[src/rtl/kgp_mmio_pkg.sv]
// Shared constants and region decode for the kgp data-memory / MMIO controller.
package kgp_mmio_pkg;

  localparam logic [3:0] OFF_TXDATA = 4'h0;
  localparam logic [3:0] OFF_STATUS = 4'h4;
  localparam logic [3:0] OFF_CYCLES = 4'h8;
  localparam logic [3:0] OFF_ERRCNT = 4'hC;

  localparam int unsigned ST_HALTED = 0;
  localparam int unsigned ST_EMPTY  = 1;
  localparam int unsigned ST_FULL   = 2;
  localparam int unsigned ST_OVF    = 3;

  localparam logic [31:0] UNMAPPED_RDATA = 32'hDEAD_BEEF;

  typedef enum logic [1:0] {
    REG_DMEM,
    REG_MMIO,
    REG_UNMAPPED
  } region_e;

  // DMEM occupies [0, 4 << aw); the MMIO window is the 16-byte block at base.
  function automatic region_e decode_region(input logic [31:0] addr, input int unsigned aw,
                                            input logic [31:0] base);
    if ((addr >> (aw + 32'd2)) == 32'd0) return REG_DMEM;
    if (addr[31:4] == base[31:4]) return REG_MMIO;
    return REG_UNMAPPED;
  endfunction

endpackage

[src/rtl/kgp_sync_fifo.sv]
// First-word fall-through synchronous FIFO; head reads as zero while empty.
module kgp_sync_fifo #(
  parameter int unsigned Width = 8,
  parameter int unsigned Depth = 8
) (
  input  logic                   clk_i,
  input  logic                   rst_ni,
  input  logic                   push_i,
  input  logic [Width-1:0]       wdata_i,
  input  logic                   pop_i,
  output logic [Width-1:0]       rdata_o,
  output logic                   full_o,
  output logic                   empty_o,
  output logic [$clog2(Depth):0] count_o
);

  localparam int unsigned AW = $clog2(Depth);

  logic [Width-1:0] mem_q [Depth];
  logic [AW-1:0]    wr_ptr_q, wr_ptr_d, rd_ptr_q, rd_ptr_d;
  logic [AW:0]      count_q, count_d;
  logic             do_push, do_pop;

  assign full_o  = (count_q == (AW + 1)'(Depth));
  assign empty_o = (count_q == '0);
  assign count_o = count_q;
  assign rdata_o = empty_o ? '0 : mem_q[rd_ptr_q];

  // Pop frees a slot in the same cycle, so push-while-full is legal alongside it.
  assign do_pop  = pop_i && !empty_o;
  assign do_push = push_i && (!full_o || do_pop);

  always_comb begin
    wr_ptr_d = wr_ptr_q;
    rd_ptr_d = rd_ptr_q;
    count_d  = count_q;
    if (do_push) wr_ptr_d = wr_ptr_q + AW'(1);
    if (do_pop)  rd_ptr_d = rd_ptr_q + AW'(1);
    if (do_push && !do_pop) count_d = count_q + (AW + 1)'(1);
    if (!do_push && do_pop) count_d = count_q - (AW + 1)'(1);
  end

  always_ff @(posedge clk_i) begin
    if (!rst_ni) begin
      wr_ptr_q <= '0;
      rd_ptr_q <= '0;
      count_q  <= '0;
    end else begin
      wr_ptr_q <= wr_ptr_d;
      rd_ptr_q <= rd_ptr_d;
      count_q  <= count_d;
    end
  end

  always_ff @(posedge clk_i) begin
    if (rst_ni && do_push) mem_q[wr_ptr_q] <= wdata_i;
  end

endmodule

[src/rtl/kgp_dmem_io.sv]
// Data BRAM steering plus MMIO window (char FIFO, status, cycle counter, error
// counter) sitting on the core's data port.
module kgp_dmem_io
  import kgp_mmio_pkg::*;
#(
  parameter int unsigned DMEM_AW    = 10,
  parameter int unsigned FIFO_DEPTH = 8,
  parameter logic [31:0] MMIO_BASE  = 32'hFFFF_FF00
) (
  input  logic               clk,
  input  logic               start,
  input  logic [31:0]        cpu_da,
  input  logic [31:0]        cpu_wdata,
  input  logic [3:0]         cpu_wea,
  input  logic               cpu_stop,
  output logic [31:0]        cpu_rdata,
  output logic [DMEM_AW-1:0] mem_addr,
  output logic [31:0]        mem_din,
  output logic [3:0]         mem_wea,
  input  logic [31:0]        mem_dout,
  output logic [7:0]         out_data,
  output logic               out_valid,
  input  logic               out_ready,
  output logic               halted
);

  localparam int unsigned CW = $clog2(FIFO_DEPTH) + 1;

  region_e       region;
  logic [3:0]    offset;
  logic          wr_any, tx_wr, st_wr;
  logic          fifo_push, fifo_pop, fifo_full, fifo_empty;
  logic [7:0]    fifo_head;
  logic [CW-1:0] fifo_count;
  logic          unused_fifo_count;
  logic          ovf_q, ovf_d;
  logic          halted_q, halted_d;
  logic [31:0]   cycles_q, cycles_d;
  logic [31:0]   errcnt_q, errcnt_d;
  logic [31:0]   status;

  assign region = decode_region(cpu_da, DMEM_AW, MMIO_BASE);
  assign offset = cpu_da[3:0];
  assign wr_any = |cpu_wea;
  assign tx_wr  = wr_any && (region == REG_MMIO) && (offset == OFF_TXDATA);
  assign st_wr  = wr_any && (region == REG_MMIO) && (offset == OFF_STATUS);

  assign mem_addr = cpu_da[DMEM_AW+1:2];
  assign mem_din  = cpu_wdata;
  assign mem_wea  = (start && region == REG_DMEM) ? cpu_wea : 4'b0000;

  assign fifo_pop  = out_ready && !fifo_empty;
  assign fifo_push = tx_wr && (!fifo_full || fifo_pop);

  kgp_sync_fifo #(
    .Width (8),
    .Depth (FIFO_DEPTH)
  ) u_fifo (
    .clk_i   (clk),
    .rst_ni  (start),
    .push_i  (fifo_push),
    .wdata_i (cpu_wdata[7:0]),
    .pop_i   (fifo_pop),
    .rdata_o (fifo_head),
    .full_o  (fifo_full),
    .empty_o (fifo_empty),
    .count_o (fifo_count)
  );

  assign unused_fifo_count = ^fifo_count;

  assign out_data  = fifo_head;
  assign out_valid = !fifo_empty;
  assign halted    = halted_q;

  always_comb begin
    halted_d = halted_q | cpu_stop;
    // Counter still advances on the edge that sets halted, then holds.
    cycles_d = halted_q ? cycles_q : cycles_q + 32'd1;
    ovf_d    = ovf_q;
    if (st_wr && cpu_wdata[ST_OVF]) ovf_d = 1'b0;
    if (tx_wr && fifo_full && !fifo_pop) ovf_d = 1'b1;
    errcnt_d = errcnt_q;
    if (wr_any && region == REG_UNMAPPED && errcnt_q != 32'hFFFF_FFFF) begin
      errcnt_d = errcnt_q + 32'd1;
    end
  end

  always_comb begin
    status            = '0;
    status[ST_HALTED] = halted_q;
    status[ST_EMPTY]  = fifo_empty;
    status[ST_FULL]   = fifo_full;
    status[ST_OVF]    = ovf_q;
    cpu_rdata         = UNMAPPED_RDATA;
    if (region == REG_DMEM) begin
      cpu_rdata = mem_dout;
    end else if (region == REG_MMIO) begin
      case (offset)
        OFF_TXDATA: cpu_rdata = '0;
        OFF_STATUS: cpu_rdata = status;
        OFF_CYCLES: cpu_rdata = cycles_q;
        OFF_ERRCNT: cpu_rdata = errcnt_q;
        default:    cpu_rdata = UNMAPPED_RDATA;
      endcase
    end
  end

  always_ff @(posedge clk) begin
    if (!start) begin
      ovf_q    <= 1'b0;
      halted_q <= 1'b0;
      cycles_q <= '0;
      errcnt_q <= '0;
    end else begin
      ovf_q    <= ovf_d;
      halted_q <= halted_d;
      cycles_q <= cycles_d;
      errcnt_q <= errcnt_d;
    end
  end

endmodule

[config.mk]
export PLATFORM = ihp-sg13g2
export DESIGN_NAME = kgp_dmem_io
export DESIGN_NICKNAME = d
export VERILOG_FILES = /design/src/rtl/kgp_mmio_pkg.sv /design/src/rtl/kgp_sync_fifo.sv /design/src/rtl/kgp_dmem_io.sv
export SDC_FILE = /design/constraint.sdc
export NUM_CORES = 1
export LEC_CHECK = 0
export ABC_CLOCK_PERIOD_IN_PS = 2600
export BUFFER_PORTS_ARGS = -buffer_cell sg13g2_buf_2
export CAP_MARGIN = 20
export CORE_ASPECT_RATIO = 0.7
export CORE_UTILIZATION = 60
export DETAILED_ROUTE_END_ITERATION = 10
export GPL_TIMING_DRIVEN = 0
export PLACE_DENSITY_LB_ADDON = 0.25
export SLEW_MARGIN = 10
export SYNTH_ARGS = -nofsm -noshare
export SYNTH_HDL_FRONTEND = slang
export SYNTH_SLANG_ARGS = --single-unit
export TNS_END_PERCENT = 10
[constraint.sdc]
create_clock -name clk -period 2.6 [get_ports clk]
set_input_delay 0.26 -clock clk [delete_from_list [all_inputs] [get_ports clk]]
set_output_delay 0.26 -clock clk [all_outputs]
set_load 0.03 [all_outputs]
[ihp-sg13g2_excerpts/config.mk]
# Excerpt of ihp-sg13g2/config.mk
# The design's config.mk overrides what is set with ?=.
export DONT_USE_CELLS += \
sg13g2_lgcp_1 \
sg13g2_sighold \
sg13g2_slgcp_1 \
sg13g2_dfrbp_2
export IO_PLACER_V ?= Metal2
export IO_PLACER_H ?= Metal3
export CORE_MARGIN ?= 17.5
export PLACE_DENSITY ?= 0.65
export MIN_ROUTING_LAYER    ?= Metal2
export MAX_ROUTING_LAYER    ?= Metal5
[ihp-sg13g2_excerpts/tech.lef]
# Excerpt of ihp-sg13g2/lef/sg13g2_tech.lef
LAYER Metal1
  TYPE ROUTING ;
  DIRECTION HORIZONTAL ;
  PITCH 0.42 ;
  WIDTH 0.16 ;
END Metal1
LAYER Metal2
  TYPE ROUTING ;
  DIRECTION VERTICAL ;
  PITCH 0.48 ;
  WIDTH 0.20 ;
END Metal2
LAYER Metal3
  TYPE ROUTING ;
  DIRECTION HORIZONTAL ;
  PITCH 0.42 ;
  WIDTH 0.20 ;
END Metal3
LAYER Metal4
  TYPE ROUTING ;
  DIRECTION VERTICAL ;
  PITCH 0.48 ;
  WIDTH 0.20 ;
END Metal4
LAYER Metal5
  TYPE ROUTING ;
  DIRECTION HORIZONTAL ;
  PITCH 0.42 ;
  WIDTH 0.20 ;
END Metal5
# Excerpt of ihp-sg13g2/lef/sg13g2_stdcell.lef
SITE CoreSite
  CLASS CORE ;
  SIZE 0.48 BY 3.78 ;
END CoreSite
[ihp-sg13g2_excerpts/setRC.tcl]
# Excerpt of ihp-sg13g2/setRC.tcl
# Resistance in kohm and capacitance in pF, per um of wire. Final timing uses extracted values instead.
set_layer_rc -layer Metal2 -resistance 2.53519E-03 -capacitance 1.69121E-04
set_layer_rc -layer Metal3 -resistance 1.54329E-03 -capacitance 1.82832E-04
set_layer_rc -layer Metal4 -resistance 6.31424E-04 -capacitance 1.66454E-04
set_layer_rc -layer Metal5 -resistance 6.84051E-04 -capacitance 8.57431E-05
set_wire_rc -signal -resistance 2.07259E-03 -capacitance 1.73072E-04
set_wire_rc -clock -resistance 2.48603E-03 -capacitance 1.44812E-04
[ihp-sg13g2_excerpts/cells.lib]
/* Excerpt of the cell library that the flow read, with its values unchanged. It holds, for a
   selection of cell families, the type with the most total area after synthesis of run 1. It also
   covers part of the worst setup path after layout of run 1. Some of that path's arcs have their
   delay table, in full. Other cells, attributes and tables are omitted. */
/* ihp-sg13g2/lib/sg13g2_stdcell_typ_1p20V_25C.lib */
library (sg13g2_stdcell_typ_1p20V_25C) {
  delay_model : table_lookup;
  capacitive_load_unit (1,pf);
  leakage_power_unit : "1pW";
  time_unit : "1ns";
  voltage_unit : "1V";
  input_threshold_pct_fall : 50;
  input_threshold_pct_rise : 50;
  nom_temperature : 25;
  nom_voltage : 1.2;
  output_threshold_pct_fall : 50;
  output_threshold_pct_rise : 50;
  slew_lower_threshold_pct_fall : 20;
  slew_lower_threshold_pct_rise : 20;
  slew_upper_threshold_pct_fall : 80;
  slew_upper_threshold_pct_rise : 80;
  operating_conditions (sg13g2_stdcell_typ_1p20V_25C) {
    process : 1;
    temperature : 25;
    voltage : 1.2;
  }
  lu_table_template (TIMING_DELAY_7x7ds1) {
    variable_1 : input_net_transition;
    variable_2 : total_output_net_capacitance;
  }
  cell (sg13g2_a22oi_1) {
    area : 10.8486;
    cell_leakage_power : 138.865;
    pin (Y) {
      direction : "output";
      function : "!((A1*A2)+(B1*B2))";
    }
    pin (A1) {
      direction : "input";
      capacitance : 0.00310361;
    }
    pin (A2) {
      direction : "input";
      capacitance : 0.00309569;
    }
    pin (B1) {
      direction : "input";
      capacitance : 0.00303787;
    }
    pin (B2) {
      direction : "input";
      capacitance : 0.00301539;
    }
  }
  cell (sg13g2_buf_1) {
    area : 7.2576;
    cell_leakage_power : 110.317;
    pin (X) {
      direction : "output";
      function : "A";
    }
    pin (A) {
      direction : "input";
      capacitance : 0.00226339;
    }
  }
  cell (sg13g2_buf_2) {
    area : 9.072;
    pin (X) {
      direction : "output";
      function : "A";
      timing () {
        related_pin : "A";
        timing_sense : positive_unate;
        timing_type : combinational;
        cell_rise (TIMING_DELAY_7x7ds1) {
          index_1 ("0.0186, 0.0966, 0.174, 0.3294, 0.6408, 1.263, 2.5074");
          index_2 ("0.001, 0.0468, 0.078, 0.1296, 0.216, 0.36, 0.6");
          values ( \
            "0.0560683, 0.126202, 0.169967, 0.241918, 0.362315, 0.562233, 0.895548", \
            "0.0935084, 0.164723, 0.20844, 0.280341, 0.400506, 0.601202, 0.934418", \
            "0.117733, 0.190429, 0.234213, 0.306203, 0.42641, 0.626761, 0.960431", \
            "0.152792, 0.229717, 0.272788, 0.344359, 0.46425, 0.664215, 0.997503", \
            "0.200937, 0.287749, 0.330368, 0.401223, 0.520785, 0.719891, 1.05289", \
            "0.26609, 0.368462, 0.411913, 0.48229, 0.601108, 0.800279, 1.13212", \
            "0.354724, 0.48041, 0.528316, 0.600564, 0.719995, 0.917843, 1.24889" \
          );
        }
      }
    }
    pin (A) {
      direction : "input";
      capacitance : 0.00261926;
    }
  }
  cell (sg13g2_dfrbpq_1) {
    area : 48.9888;
    cell_leakage_power : 510.516;
    pin (Q) {
      direction : "output";
      function : "IQ";
    }
    pin (CLK) {
      direction : "input";
      capacitance : 0.00276968;
    }
    pin (D) {
      direction : "input";
      capacitance : 0.00141962;
    }
    pin (RESET_B) {
      direction : "input";
      capacitance : 0.00508666;
    }
    ff (IQ,IQN) {
      clear : "RESET_B'";
      clocked_on : "CLK";
      next_state : "D";
    }
  }
  cell (sg13g2_mux2_1) {
    area : 18.144;
    cell_leakage_power : 246.339;
    pin (X) {
      direction : "output";
      function : "(!S*A0)+(S*A1)";
    }
    pin (A0) {
      direction : "input";
      capacitance : 0.00278055;
    }
    pin (A1) {
      direction : "input";
      capacitance : 0.00288461;
    }
    pin (S) {
      direction : "input";
      capacitance : 0.00505031;
    }
  }
  cell (sg13g2_nor2_1) {
    area : 7.2576;
    cell_leakage_power : 82.9235;
    pin (Y) {
      direction : "output";
      function : "!(A+B)";
    }
    pin (A) {
      direction : "input";
      capacitance : 0.00304068;
    }
    pin (B) {
      direction : "input";
      capacitance : 0.00291906;
    }
  }
  cell (sg13g2_nor4_1) {
    area : 10.8864;
    pin (Y) {
      direction : "output";
      function : "!(A+B+C+D)";
      timing () {
        related_pin : "A";
        timing_sense : negative_unate;
        timing_type : combinational;
        cell_rise (TIMING_DELAY_7x7ds1) {
          index_1 ("0.0186, 0.0966, 0.174, 0.3294, 0.6408, 1.263, 2.5074");
          index_2 ("0.001, 0.0234, 0.039, 0.0648, 0.108, 0.18, 0.3");
          values ( \
            "0.11587, 0.382602, 0.56597, 0.868755, 1.37557, 2.22015, 3.62772", \
            "0.141161, 0.408673, 0.592505, 0.895954, 1.40331, 2.24826, 3.6561", \
            "0.158012, 0.427982, 0.612178, 0.915749, 1.42368, 2.26837, 3.67606", \
            "0.18102, 0.462158, 0.646941, 0.950795, 1.46273, 2.30383, 3.71338", \
            "0.208862, 0.519243, 0.710474, 1.01744, 1.52613, 2.37165, 3.78028", \
            "0.236476, 0.607658, 0.814623, 1.13724, 1.65633, 2.50466, 3.91235", \
            "0.267911, 0.735866, 0.97832, 1.33281, 1.88841, 2.76148, 4.1777" \
          );
        }
      }
    }
    pin (A) {
      direction : "input";
      capacitance : 0.00298675;
    }
    pin (B) {
      direction : "input";
      capacitance : 0.003003;
    }
    pin (C) {
      direction : "input";
      capacitance : 0.00297233;
    }
    pin (D) {
      direction : "input";
      capacitance : 0.00283259;
    }
  }
}
# Use of the excerpt's cells after synthesis of run 1
[synth_cell_usage]
columns = ["cell", "n", "total_area_um2"]
rows = [
  ["dfrbpq_1", 143, 7005.4],
  ["mux2_1", 78, 1415.2],
  ["buf_1", 97, 704.0],
  ["a22oi_1", 56, 607.5],
  ["nor2_1", 67, 486.3],
  ["nor4_1", 16, 174.2],
  ["buf_2", 10, 90.7],
  ["types not in the excerpt (27)", 396, 4572.3],
  ["total", 863, 15055.6],
]

# Slew, load and delay along the final worst setup path of run 1
# Loads are pin plus wire capacitance. Wire resistance can move a delay away from a plain table lookup.
[layout_path_start]
kind = "input-to-output"
port_arrival_ns = 0.2600
[layout_arcs]
columns = ["cell", "arc", "edge_in_out", "input_wire_delay_ns", "input_transition_ns", "load_pF", "cell_delay_ns", "out_arrival_ns"]
rows = [
  ["buf_2", "A to X", "rise to rise", 0.0000, 0.0001, 0.0151, 0.0686, 0.3287],
  ["nand4_1", "D to Y", "rise to fall", 0.0002, 0.0403, 0.0049, 0.1214, 0.4502],
  ["nor4_1", "A to Y", "fall to rise", 0.0000, 0.0908, 0.0103, 0.2497, 0.7000],
  ["nand3_1", "A to Y", "rise to fall", 0.0001, 0.2260, 0.0049, 0.1246, 0.8247],
  ["buf_2", "A to X", "fall to fall", 0.0000, 0.0959, 0.0104, 0.1098, 0.9346],
  ["buf_1", "A to X", "fall to fall", 0.0001, 0.0306, 0.0406, 0.1515, 1.0862],
  ["nor2_1", "B to Y", "fall to rise", 0.0005, 0.1304, 0.0622, 0.4419, 1.5286],
  ["buf_1", "A to X", "rise to rise", 0.0008, 0.5171, 0.0218, 0.2252, 1.7546],
  ["buf_1", "A to X", "rise to rise", 0.0001, 0.1031, 0.0481, 0.2196, 1.9743],
  ["a22oi_1", "B1 to Y", "rise to fall", 0.0002, 0.2006, 0.0059, 0.1120, 2.0865],
  ["buf_2", "A to X", "fall to fall", 0.0001, 0.0806, 0.0346, 0.1354, 2.2220],
]
[layout_path_end]
arrival_ns = 2.2225
required_time_ns = 2.3400
setup_slack_ns = 0.1175

==> impl_table.tex, run 1 <==
\begin{tabular}{lr}
\hline
Metric & Value \\
\hline
\multicolumn{2}{l}{\textbf{Yosys}} \\
Main combinational cell family by area after synthesis & simple AND/OR/NAND/NOR gates \\
Sequential fraction of the synthesis area & 46.5\% \\
Compound-Gate Fraction of Synth Area & 7.29\% \\
Post-synthesis cell type count & 34 \\
Number of instances in the synthesized netlist & 863 \\
Synth Warn \# & 1 \\
Multiplexer share of the synthesized area & 13.4\% \\
Seq cells post-synth & 143 \\
Basic-gate share of the synthesized area counting and, or, nand and nor cells & 19.0\% \\
Summed instance area of the synthesized netlist & 15100 µm² \\
Xor/xnor share of the synthesized area & 4.43\% \\
Mean instance size in the synthesized netlist & 17.4 µm² \\
\multicolumn{2}{l}{\textbf{Die}} \\
Count of pins on the block boundary & 192 \\
Die Width & 224 µm \\
Floorplan die area & 37600 µm² \\
Floorplan die height & 168 µm \\
Tapcells & 0 \\
FP Rows & 34 \\
Starting density of the core & 62.1\% \\
Core region area & 24200 µm² \\
\multicolumn{2}{l}{\textbf{Timing}} \\
Crit share post-route & 95.5\% \\
Fin. max-slew vios & 0 \\
Final Skew & 7.19 ps \\
Max-Slew Margin vs Limit & 79.4\% \\
Measured slew at the worst slew-check pin & 517 ps \\
Final critical delay including setup and external delays & 2480 ps \\
Max-fanout violation count & 1 \\
Final setup violating endpoints & 0 \\
RSZ-0062 raised after global routing & no \\
Highest achievable clock rate & 403 MHz \\
TNS Setup & 0 ps \\
Final-report hold violation count & 0 \\
\multicolumn{2}{l}{\textbf{Finish}} \\
Proportion of layout cells with a drive suffix above 1 & 19.3\% \\
Post-layout utilization of the core & 79.8\% \\
Diode count & 0 \\
Non-filler instance count after layout & 1259 \\
Post-synthesis to final-layout area growth & 28.4\% \\
Most common cell after layout, fill and taps aside & sg13g2\_buf\_2 \\
Total number of nets in the final design & 1350 \\
Commonest non-fill, non-tap cells in the layout & sg13g2\_buf\_2 (166), sg13g2\_dfrbpq\_1 (143), sg13g2\_tiehi (143), sg13g2\_buf\_1 (131), sg13g2\_mux2\_1 (78) \\
\multicolumn{2}{l}{\textbf{Worst setup path}} \\
Worst setup EP type & output port \\
Critical path data required time & 2340 ps \\
Worst path arrival time & 2220 ps \\
Cell depth of the worst flop-to-flop path & 11 \\
Setup Crit Path Kind & primary input to output port \\
CP max FO & 8 \\
Critical Path Source Type & primary input \\
\multicolumn{2}{l}{\textbf{Outcome}} \\
Run status & finished, violations left \\
Failing checks & fanout limit \\
\multicolumn{2}{l}{\textbf{Clock network}} \\
TritonCTS clock tree & built \\
TritonCTS Buffers & 49 \\
Number of gates resized after CTS & 0 \\
Postcts setup bufs & 0 \\
Cell at the root of the clock tree & sg13g2\_buf\_8 \\
Num Clock Sinks & 143 \\
Htree depth & 5 \\
Clock-pin slew on the worst setup and hold paths & 20 ps \\
\# hold bufs at CTS & 0 \\
Longest Clk Path Bufs & 3 \\
Clock insertion delay at the later pin of the skew report & 370 ps \\
\multicolumn{2}{l}{\textbf{Routing}} \\
Number of vias per cell & 5.82 \\
Number of remaining DRC errors & 0 \\
Total number of vias & 7327 \\
1st-pass router iterations & 5 \\
DRC violation total after the first TritonRoute iteration & 517 \\
Final WL & 36.1 mm \\
Antenna Violating Nets Remaining & 0 \\
Average wire per cell in the routed design & 28.7 µm \\
\multicolumn{2}{l}{\textbf{Placed design}} \\
Dpl hpwl & 27.8 mm \\
Global placement routability congestion & 0.592 \\
PortBufs & 156 \\
DP Cell Count & 1195 \\
\multicolumn{2}{l}{\textbf{Pwr}} \\
Power density cells & 323 nW/µm² \\
Maximum VDD drop & 5060 µV \\
Static leakage power & 435 nW \\
\multicolumn{2}{l}{\textbf{Flow run}} \\
\# Max-Cap Violations & 0 \\
\multicolumn{2}{l}{\textbf{Global route}} \\
Maximum number of pins on one net before global-route repair & 17 \\
Vias in the first global route & 7485 \\
Global-route usage over all layers & 12.6\% \\
GRT Residual Overflow & 0 \\
Number of antenna violations at the first check in global routing & 0 \\
First-pass GRT wire length & 54.2 mm \\
\multicolumn{2}{l}{\textbf{Worst hold path}} \\
Count of cells along the worst hold path & 3 \\
Type of the most critical hold path & primary input to register \\
\hline
\end{tabular}
flip-flops by register name, indices dropped and copies added, names as in the netlist, named ones only:
signal	count
u_fifo.count_o	4
cycles_q	32
ovf_q	1
u_fifo.mem_q	64
u_fifo.rd_ptr_q	3
halted	1
u_fifo.wr_ptr_q	3
errcnt_q	32
final timing paths:
| kind | from | end | slack [ps] |
|---|---|---|---|
| worst min-delay path | cpu_stop | halted | 90 |
| worst max register to register | errcnt_q[3] | errcnt_q[19] | 650 |
| worst max-delay path | cpu_da[23] | cpu_rdata[16] | 120 |
| worst min register to register | u_fifo.mem_q[5][4] | u_fifo.mem_q[5][4] | 320 |
Yosys cell counts (all sizes together):
| cell type | instances | share of area [%] |
|---|---|---|
| mux2 | 78 | 9.4 |
| tiehi | 1 | 0.048 |
| nor3 | 18 | 1.1 |
| buf | 123 | 7.5 |
| or3 | 12 | 1.0 |
| a221oi | 1 | 0.096 |
| nand4 | 27 | 2.0 |
| nand2b | 10 | 0.60 |
| and2 | 24 | 1.4 |
| xnor2 | 29 | 2.8 |
| a21oi | 25 | 1.5 |
| nor2 | 68 | 3.3 |
| or4 | 5 | 0.48 |
| or2 | 4 | 0.24 |
| a21o | 1 | 0.084 |
| mux4 | 16 | 4.0 |
| and4 | 14 | 1.3 |
| inv | 49 | 1.8 |
| xor2 | 17 | 1.6 |
| nor2b | 5 | 0.30 |
| dfrbpq | 143 | 47 |
| nand2 | 45 | 2.2 |
| nand3b | 3 | 0.25 |
| and3 | 16 | 1.3 |
| o21ai | 26 | 1.6 |
| a22oi | 56 | 4.0 |
| nand3 | 26 | 1.6 |
| nor4 | 21 | 1.9 |
area by class of cell:
class                   instances  area [µm²]
inverters                      49         267
fillers                       987        4910
tie cells                     143        1040
flip-flops and latches        143        7010
repair buffers                190        1660
clock buffers                  49        1500
plain buffers                 123        1130
clock inverters                15        81.6
multi-input cells             547        6650
kinds of logic after synthesis:
kind of cell,count (synthesis)
other cells,1
xor+xnor,46
simple gates,298
mux,94
flops,143
compound gates,109
buf+inv,172
per-layer routing:
layer	vias to the layer above	track usage, %	routed length, µm
Metal1	3749	-	-
Metal2	3351	29.8	17700
Metal3	227	21.3	17100
Metal4	0	0.0821	1250
Metal5	-	0	0
critical path, cell delays in order:
cell and delay (ps):
sg13g2_buf_2 70, sg13g2_nand4_1 120, sg13g2_nor4_1 250, sg13g2_nand3_1 120
sg13g2_buf_2 110, sg13g2_buf_1 150, sg13g2_nor2_1 440, sg13g2_buf_1 230
sg13g2_buf_1 220, sg13g2_a22oi_1 110, sg13g2_buf_2 140
power breakdown:
group	switching (mW)	internal, mW	total [mW]
logic	0.324	0.212	0.537
registers	0.0222	3.04	3.07
clock network	0.809	1.84	2.65
total	1.16	5.10	6.25
per-stage QoR:
stage	area, µm²	hold slack [ps]	setup slack [ps]	total power [mW]
after global routing	19300	78.4	3.72	6.40
after CTS	19300	69.9	151	6.24
after floorplan	16100	292	1030	3.42
final	19300	86.2	117	6.25
after detailed placement	17800	311	230	3.61
after global placement	17500	308	505	3.59
(Power assumes the default switching activity.)
==> run 2, diff against run 1 <==
Settings changed: ABC_CLOCK_PERIOD_IN_PS 2600 to 3080, CORE_MARGIN set to 20, PLACE_DENSITY set to 0.88, PLACE_DENSITY_LB_ADDON 0.25 to not set.
Clock period 2.6 ns to 3.08 ns, I/O delays scaled along.
==> run 2 against run 1 <==
Net effect: the flow still finishes with violations (fanout limit); via count increased by 5.7%; sequential share of layout area unchanged; wire length increased by 12%; utilization decreased by 0.20 points; highest routed layer is now Metal5; clock skew decreased by 0.68 ps; first-iteration DRC count decreased by 16%; largest cell class unchanged; non-clock buffer count unchanged; die area increased by 5.3%; final cell count unchanged; critical path depth unchanged; largest power group unchanged.
==> impl_table.tex, run 2 (synthesis gave the netlist of run 1 again) <==
\begin{tabular}{lr}
\hline
Metric & Value \\
\hline
\multicolumn{2}{l}{\textbf{Worst setup path}} \\
Worst setup EP type & output port \\
Setup Crit Path Kind & primary input to output port \\
Max stage delay cell, worst path & sg13g2\_nor2\_1 \\
CP max FO & 8 (unchanged) \\
Count of buffer and inverter cells on the critical path & 6 (unchanged) \\
Series of cell instances along the critical path & buf\_2 -> nand4\_1 -> nor4\_1 -> nand3\_1 -> buf\_2 -> buf\_1 -> nor2\_1 -> buf\_1 -> buf\_1 -> a22oi\_1 -> buf\_2 \\
Crit path max-delay family & buffers and inverters \\
Highest cell delay on the worst timing path & 330 ps (-110 ps) \\
Critical path data required time & 2770 ps (+430 ps) \\
Critical Path Source Type & primary input \\
Worst path arrival time & 2170 ps (-50 ps) \\
\multicolumn{2}{l}{\textbf{Clock network}} \\
Cell at the root of the clock tree & sg13g2\_buf\_8 \\
Number of gates resized after CTS & 0 (unchanged) \\
TritonCTS Buffers & 49 (unchanged) \\
Htree depth & 5 (unchanged) \\
Longest Clk Path Bufs & 3 (unchanged) \\
TritonCTS clock tree & built \\
Clock-pin slew on the worst setup and hold paths & 30 ps (about the same) \\
Clock insertion delay at the later pin of the skew report & 370 ps (about the same) \\
Num Clock Sinks & 143 (unchanged) \\
Postcts setup bufs & 0 (unchanged) \\
\# hold bufs at CTS & 0 (unchanged) \\
\multicolumn{2}{l}{\textbf{Routing}} \\
Number of vias per cell & 6.15 (+5.7\%) \\
Average wire per cell in the routed design & 32.0 µm (+12\%) \\
DRC violation total after the first TritonRoute iteration & 433 (-16\%) \\
Total number of vias & 7742 (+5.7\%) \\
Antenna Violating Nets Remaining & 0 (unchanged) \\
Final WL & 40.3 mm (+12\%) \\
1st-pass router iterations & 5 (unchanged) \\
Number of remaining DRC errors & 0 (unchanged) \\
\multicolumn{2}{l}{\textbf{Finish}} \\
Non-filler instance count after layout & 1259 (unchanged) \\
Flip-flop count of the largest register after layout & 64 (unchanged) \\
Top reg by flops & u\_fifo.mem\_q \\
Most common cell after layout, fill and taps aside & sg13g2\_buf\_2 \\
Proportion of layout cells with a drive suffix above 1 & 19.3\% (unchanged) \\
Registers with the highest flip-flop counts & u\_fifo.mem\_q x64, cycles\_q x32, errcnt\_q x32 \\
Total number of nets in the final design & 1350 (unchanged) \\
Post-synthesis to final-layout area growth & 28.4\% (unchanged) \\
Post-layout utilization of the core & 79.6\% (-0.20 points) \\
Diode count & 0 (unchanged) \\
Commonest non-fill, non-tap cells in the layout & sg13g2\_buf\_2 (166), sg13g2\_dfrbpq\_1 (143), sg13g2\_tiehi (143), sg13g2\_buf\_1 (131), sg13g2\_mux2\_1 (78) \\
\multicolumn{2}{l}{\textbf{Pwr}} \\
Maximum VDD drop & 3190 µV (-37\%) \\
Static leakage power & 456 nW (+4.8\%) \\
Total power consumption of the routed design & 5.31 mW (-15\%) \\
Power density cells & 275 nW/µm² (-15\%) \\
\multicolumn{2}{l}{\textbf{Timing}} \\
TNS Setup & 0 ps (unchanged) \\
Highest achievable clock rate & 403 MHz \\
Fin. max-slew vios & 0 (unchanged) \\
Max-fanout violation count & 1 (unchanged) \\
RSZ-0062 raised after global routing & no \\
Final setup violating endpoints & 0 (unchanged) \\
Final worst setup slack & 598 ps (+480 ps) \\
Max-Slew Margin vs Limit & 82.5\% (+3.2 points) \\
Crit share post-route & 80.6\% \\
Final Skew & 6.52 ps (-0.677 ps) \\
Measured slew at the worst slew-check pin & 438 ps (-79.2 ps) \\
Final-report hold violation count & 0 (unchanged) \\
Final critical delay including setup and external delays & 2480 ps \\
\multicolumn{2}{l}{\textbf{Outcome}} \\
Failing checks & fanout limit \\
Run status & finished, violations left \\
\multicolumn{2}{l}{\textbf{Die}} \\
Core region area & 24300 µm² (+0.25\%) \\
Die Width & 229 µm (+2.2\%) \\
Starting density of the core & 62.0\% (-0.16 points) \\
FP Rows & 34 (unchanged) \\
Floorplan die height & 173 µm (+3.0\%) \\
Tapcells & 0 (unchanged) \\
Floorplan die area & 39600 µm² (+5.3\%) \\
Count of pins on the block boundary & 192 (unchanged) \\
\multicolumn{2}{l}{\textbf{Global route}} \\
Global-route usage over all layers & 13.4\% (+0.89 points) \\
First-pass GRT wire length & 59.5 mm (+9.7\%) \\
Number of antenna violations at the first check in global routing & 0 (unchanged) \\
GRT Residual Overflow & 0 (unchanged) \\
Maximum number of pins on one net before global-route repair & 17 (unchanged) \\
Vias in the first global route & 7974 (+6.5\%) \\
\multicolumn{2}{l}{\textbf{Placed design}} \\
Dpl hpwl & 28.9 mm (+3.8\%) \\
Global placement routability congestion & 0.539 (-8.8\%) \\
Post-Place Worst Slack & 615 ps (+385 ps) \\
DP Cell Count & 1195 (unchanged) \\
PortBufs & 156 (unchanged) \\
\multicolumn{2}{l}{\textbf{Worst hold path}} \\
Type of the most critical hold path & primary input to register \\
\multicolumn{2}{l}{\textbf{Flow run}} \\
\# Max-Cap Violations & 0 (unchanged) \\
\hline
\end{tabular}
==> run 2: power by group <==
part | switching, mW | internal [mW]
logic | 0.285 | 0.179
clock network | 0.707 | 1.55
registers | 0.0208 | 2.57
==> run 2: stage by stage <==
step | hold WS [ps] | cell area, µm²
2_1_floorplan | 292 | 16100
4_1_cts | 128 | 19300
3_5_place_dp | 310 | 17800
3_3_place_gp | 308 | 17500
5_1_grt | 129 | 19300
6_report | 137 | 19300
==> run 2: routing by layer <==
metal   wire length (µm)  global-route usage, %  vias up
Metal5               382                  0.319        -
Metal4              2710                   1.30       28
Metal3             18000                   21.8      392
Metal2             19200                   31.6     3578
Metal1                 -                      -     3744
==> run 2: path summary, 6_finish.rpt <==
path	to	startpoint	slack (ps)	cells past startpoint
min reg2reg	u_fifo.mem_q[0][7]	u_fifo.mem_q[0][7]	310	1
max reg2reg	errcnt_q[14]	errcnt_q[4]	1150	11
max	cpu_rdata[30]	cpu_da[16]	600	11
min	halted	cpu_stop	140	3
==> run 2: final cells by class <==
type                            count  area [µm²]
Sequential cell                   143        7010
Multi-Input combinational cell    547        6650
Fill cell                         909        4970
Timing Repair Buffer              190        1660
Clock buffer                       49        1500
Buffer                            123        1130
Tie cell                          143        1040
Inverter                           49         267
Clock inverter                     15        81.6
==> run 2: worst register-to-register path: stages (launching register included) <==
cell and delay (ps):
sg13g2_dfrbpq_1 170, sg13g2_buf_1 150, sg13g2_and4_1 230, sg13g2_nand4_1 130, sg13g2_buf_2 140, sg13g2_nor4_2 240
sg13g2_or4_1 160, sg13g2_buf_4 110, sg13g2_buf_8 80, sg13g2_buf_1 190, sg13g2_o21ai_1 110, sg13g2_a21oi_1 90
==> run 3, diff against run 2 <==
Settings changed: ABC_CLOCK_PERIOD_IN_PS 3080 to 2400, CORE_UTILIZATION 60 to 56, PLACE_DENSITY 0.88 to 0.82.
Clock period 3.08 ns to 2.4 ns, I/O delays scaled along.
==> run 3 against run 2 <==
Net effect: the flow still finishes with violations (fanout limit); wire length decreased by 9.3%; largest power group unchanged; register-to-register slack got worse by 670 ps; non-clock buffer count unchanged; combinational power increased by 25%; final area about the same.
==> impl_table.tex, run 3 (synthesis gave the netlist of run 1 again) <==
\begin{tabular}{lr}
\hline
Metric & Value \\
\hline
\multicolumn{2}{l}{\textbf{Clock network}} \\
Clock-pin slew on the worst setup and hold paths & 30 ps (about the same) \\
TritonCTS clock tree & built \\
TritonCTS Buffers & 49 (unchanged) \\
Htree depth & 5 (unchanged) \\
Cell at the root of the clock tree & sg13g2\_buf\_8 \\
Num Clock Sinks & 143 (unchanged) \\
\# hold bufs at CTS & 0 (unchanged) \\
Clock insertion delay at the later pin of the skew report & 370 ps (about the same) \\
Longest Clk Path Bufs & 3 (unchanged) \\
\multicolumn{2}{l}{\textbf{Finish}} \\
Total number of nets in the final design & 1350 (unchanged) \\
Diode count & 0 (unchanged) \\
Non-filler instance count after layout & 1259 (unchanged) \\
Commonest non-fill, non-tap cells in the layout & sg13g2\_buf\_2 (167), sg13g2\_dfrbpq\_1 (143), sg13g2\_tiehi (143), sg13g2\_buf\_1 (130), sg13g2\_mux2\_1 (78) \\
Post-layout utilization of the core & 74.9\% (-4.7 points) \\
Registers with the highest flip-flop counts & u\_fifo.mem\_q x64, cycles\_q x32, errcnt\_q x32 \\
Proportion of layout cells with a drive suffix above 1 & 19.5\% (+0.24 points) \\
Post-synthesis to final-layout area growth & 28.5\% (about the same) \\
Most common cell after layout, fill and taps aside & sg13g2\_buf\_2 \\
Top reg by flops & u\_fifo.mem\_q \\
Flip-flop count of the largest register after layout & 64 (unchanged) \\
Total non-filler cell area in the finished layout & 19300 µm² (about the same) \\
\multicolumn{2}{l}{\textbf{Timing}} \\
Final Skew & 9.22 ps (+2.70 ps) \\
RSZ-0062 raised after global routing & no \\
Post-Route Hold Slack & 67.6 ps (-69.0 ps) \\
Fin. max-slew vios & 0 (unchanged) \\
Final setup violating endpoints & 0 (unchanged) \\
Final worst setup slack & 191 ps (-407 ps) \\
Highest achievable clock rate & 453 MHz \\
Final-report hold violation count & 0 (unchanged) \\
Final critical delay including setup and external delays & 2210 ps \\
Measured slew at the worst slew-check pin & 402 ps (-35.8 ps) \\
Crit share post-route & 92.1\% \\
Max-fanout violation count & 1 (unchanged) \\
Max-Slew Margin vs Limit & 84.0\% (+1.4 points) \\
TNS Setup & 0 ps (unchanged) \\
\multicolumn{2}{l}{\textbf{Die}} \\
FP Rows & 35 (+2.9\%) \\
Tapcells & 0 (unchanged) \\
Core region area & 25800 µm² (+6.3\%) \\
Starting density of the core & 58.3\% (-3.7 points) \\
Count of pins on the block boundary & 192 (unchanged) \\
Die Width & 236 µm (+2.9\%) \\
Floorplan die height & 177 µm (+2.7\%) \\
Floorplan die area & 41800 µm² (+5.7\%) \\
\multicolumn{2}{l}{\textbf{Routing}} \\
Average wire per cell in the routed design & 29.1 µm (-9.3\%) \\
Number of remaining DRC errors & 0 (unchanged) \\
1st-pass router iterations & 5 (unchanged) \\
DRC violation total after the first TritonRoute iteration & 357 (-18\%) \\
Antenna Violating Nets Remaining & 0 (unchanged) \\
Final WL & 36.6 mm (-9.3\%) \\
Total number of vias & 7262 (-6.2\%) \\
Number of vias per cell & 5.77 (-6.2\%) \\
\multicolumn{2}{l}{\textbf{Worst setup path}} \\
CP max FO & 8 (unchanged) \\
Max stage delay cell, worst path & sg13g2\_buf\_1 \\
Critical path data required time & 2160 ps (-610 ps) \\
Critical Path Source Type & register \\
Setup Crit Path Kind & register to output port \\
Crit path max-delay family & buffers and inverters \\
Start of the worst register-to-register path & errcnt\_q[10] \\
Count of buffer and inverter cells on the critical path & 4 (-2) \\
Worst path arrival time & 1970 ps (-200 ps) \\
Highest cell delay on the worst timing path & 310 ps (-20 ps) \\
Worst setup EP type & output port \\
Series of cell instances along the critical path & buf\_1 -> buf\_1 -> buf\_2 -> mux4\_1 -> nand2b\_1 -> a21oi\_1 -> buf\_2 \\
\multicolumn{2}{l}{\textbf{Global route}} \\
Global-route usage over all layers & 11.5\% (-2.0 points) \\
Maximum number of pins on one net before global-route repair & 17 (unchanged) \\
GRT Residual Overflow & 0 (unchanged) \\
First-pass GRT wire length & 54.6 mm (-8.2\%) \\
Number of antenna violations at the first check in global routing & 0 (unchanged) \\
Vias in the first global route & 7496 (-6.0\%) \\
\multicolumn{2}{l}{\textbf{Pwr}} \\
Static leakage power & 540 nW (+19\%) \\
Power density cells & 351 nW/µm² (+28\%) \\
Total power consumption of the routed design & 6.79 mW (+28\%) \\
Maximum VDD drop & 9660 µV (+200\%) \\
\multicolumn{2}{l}{\textbf{Placed design}} \\
Post-Place Worst Slack & 5.64 ps (-609 ps) \\
Global placement routability congestion & 0.523 (-3.0\%) \\
DP Cell Count & 1195 (unchanged) \\
Dpl hpwl & 27.9 mm (-3.3\%) \\
PortBufs & 156 (unchanged) \\
Area post-placement & 17800 µm² (unchanged) \\
\multicolumn{2}{l}{\textbf{Flow run}} \\
\# Max-Cap Violations & 0 (unchanged) \\
\multicolumn{2}{l}{\textbf{Worst hold path}} \\
Hold path start & cpu\_stop \\
Type of the most critical hold path & primary input to register \\
\multicolumn{2}{l}{\textbf{Outcome}} \\
Run status & finished, violations left \\
Failing checks & fanout limit \\
\hline
\end{tabular}
run 3: cell count changes in the layout (fill, tap and decap cells not counted):
cell	previous run	this run
sg13g2_buf_1	131	130
sg13g2_nor2_2	1	2
sg13g2_nor2_1	67	66
sg13g2_nor3_1	18	17
sg13g2_nor3_2	0	1
sg13g2_buf_2	166	167
run 3: metal layers:
metal / part of all wire (%) / track usage, % / wire (µm)
Metal5: 0.085 / 0 / 31
Metal3: 46 / 19.4 / 16800
Metal4: 2.8 / 0.106 / 1030
Metal2: 51 / 27.2 / 18800
run 3: worst register-to-register path: cells and delay by family, from the launching register on:
family                 cells  stage delay [ps]
AND/OR/NAND/NOR            4              700
buffers and inverters      6              710
flip-flops                 1              170
AO/OA/AOI/OAI              2              200
run 3: where the power goes:
| group | switching, mW | total (mW) | internal, mW |
|---|---|---|---|
| logic | 0.348 | 0.581 | 0.233 |
| clock network | 0.892 | 2.89 | 1.99 |
| registers | 0.0259 | 3.32 | 3.30 |
run 3: path summary, 6_finish.rpt:
kind | endpoint | slack, ps | cells after the start
worst max-delay path | out_data[5] | 190 | 7
worst min-delay path | halted | 70 | 3
worst max register to register | errcnt_q[12] | 480 | 12
worst min register to register | u_fifo.mem_q[5][2] | 310 | 1
run 3: what timing repair did:
item                       CTS  global route
setup buffers                0             0
resized for setup            2             1
setup endpoints to repair    3             1
pin swaps                    0             0
run 3: cell type report:
type / count / area, µm²
Multi-Input combinational cell: 547 / 6660
Fill cell: 1086 / 6500
Clock buffer: 49 / 1500
Inverter: 49 / 267
Timing Repair Buffer: 190 / 1660
Tie cell: 143 / 1040
Clock inverter: 15 / 81.6
Buffer: 123 / 1130
Sequential cell: 143 / 7010
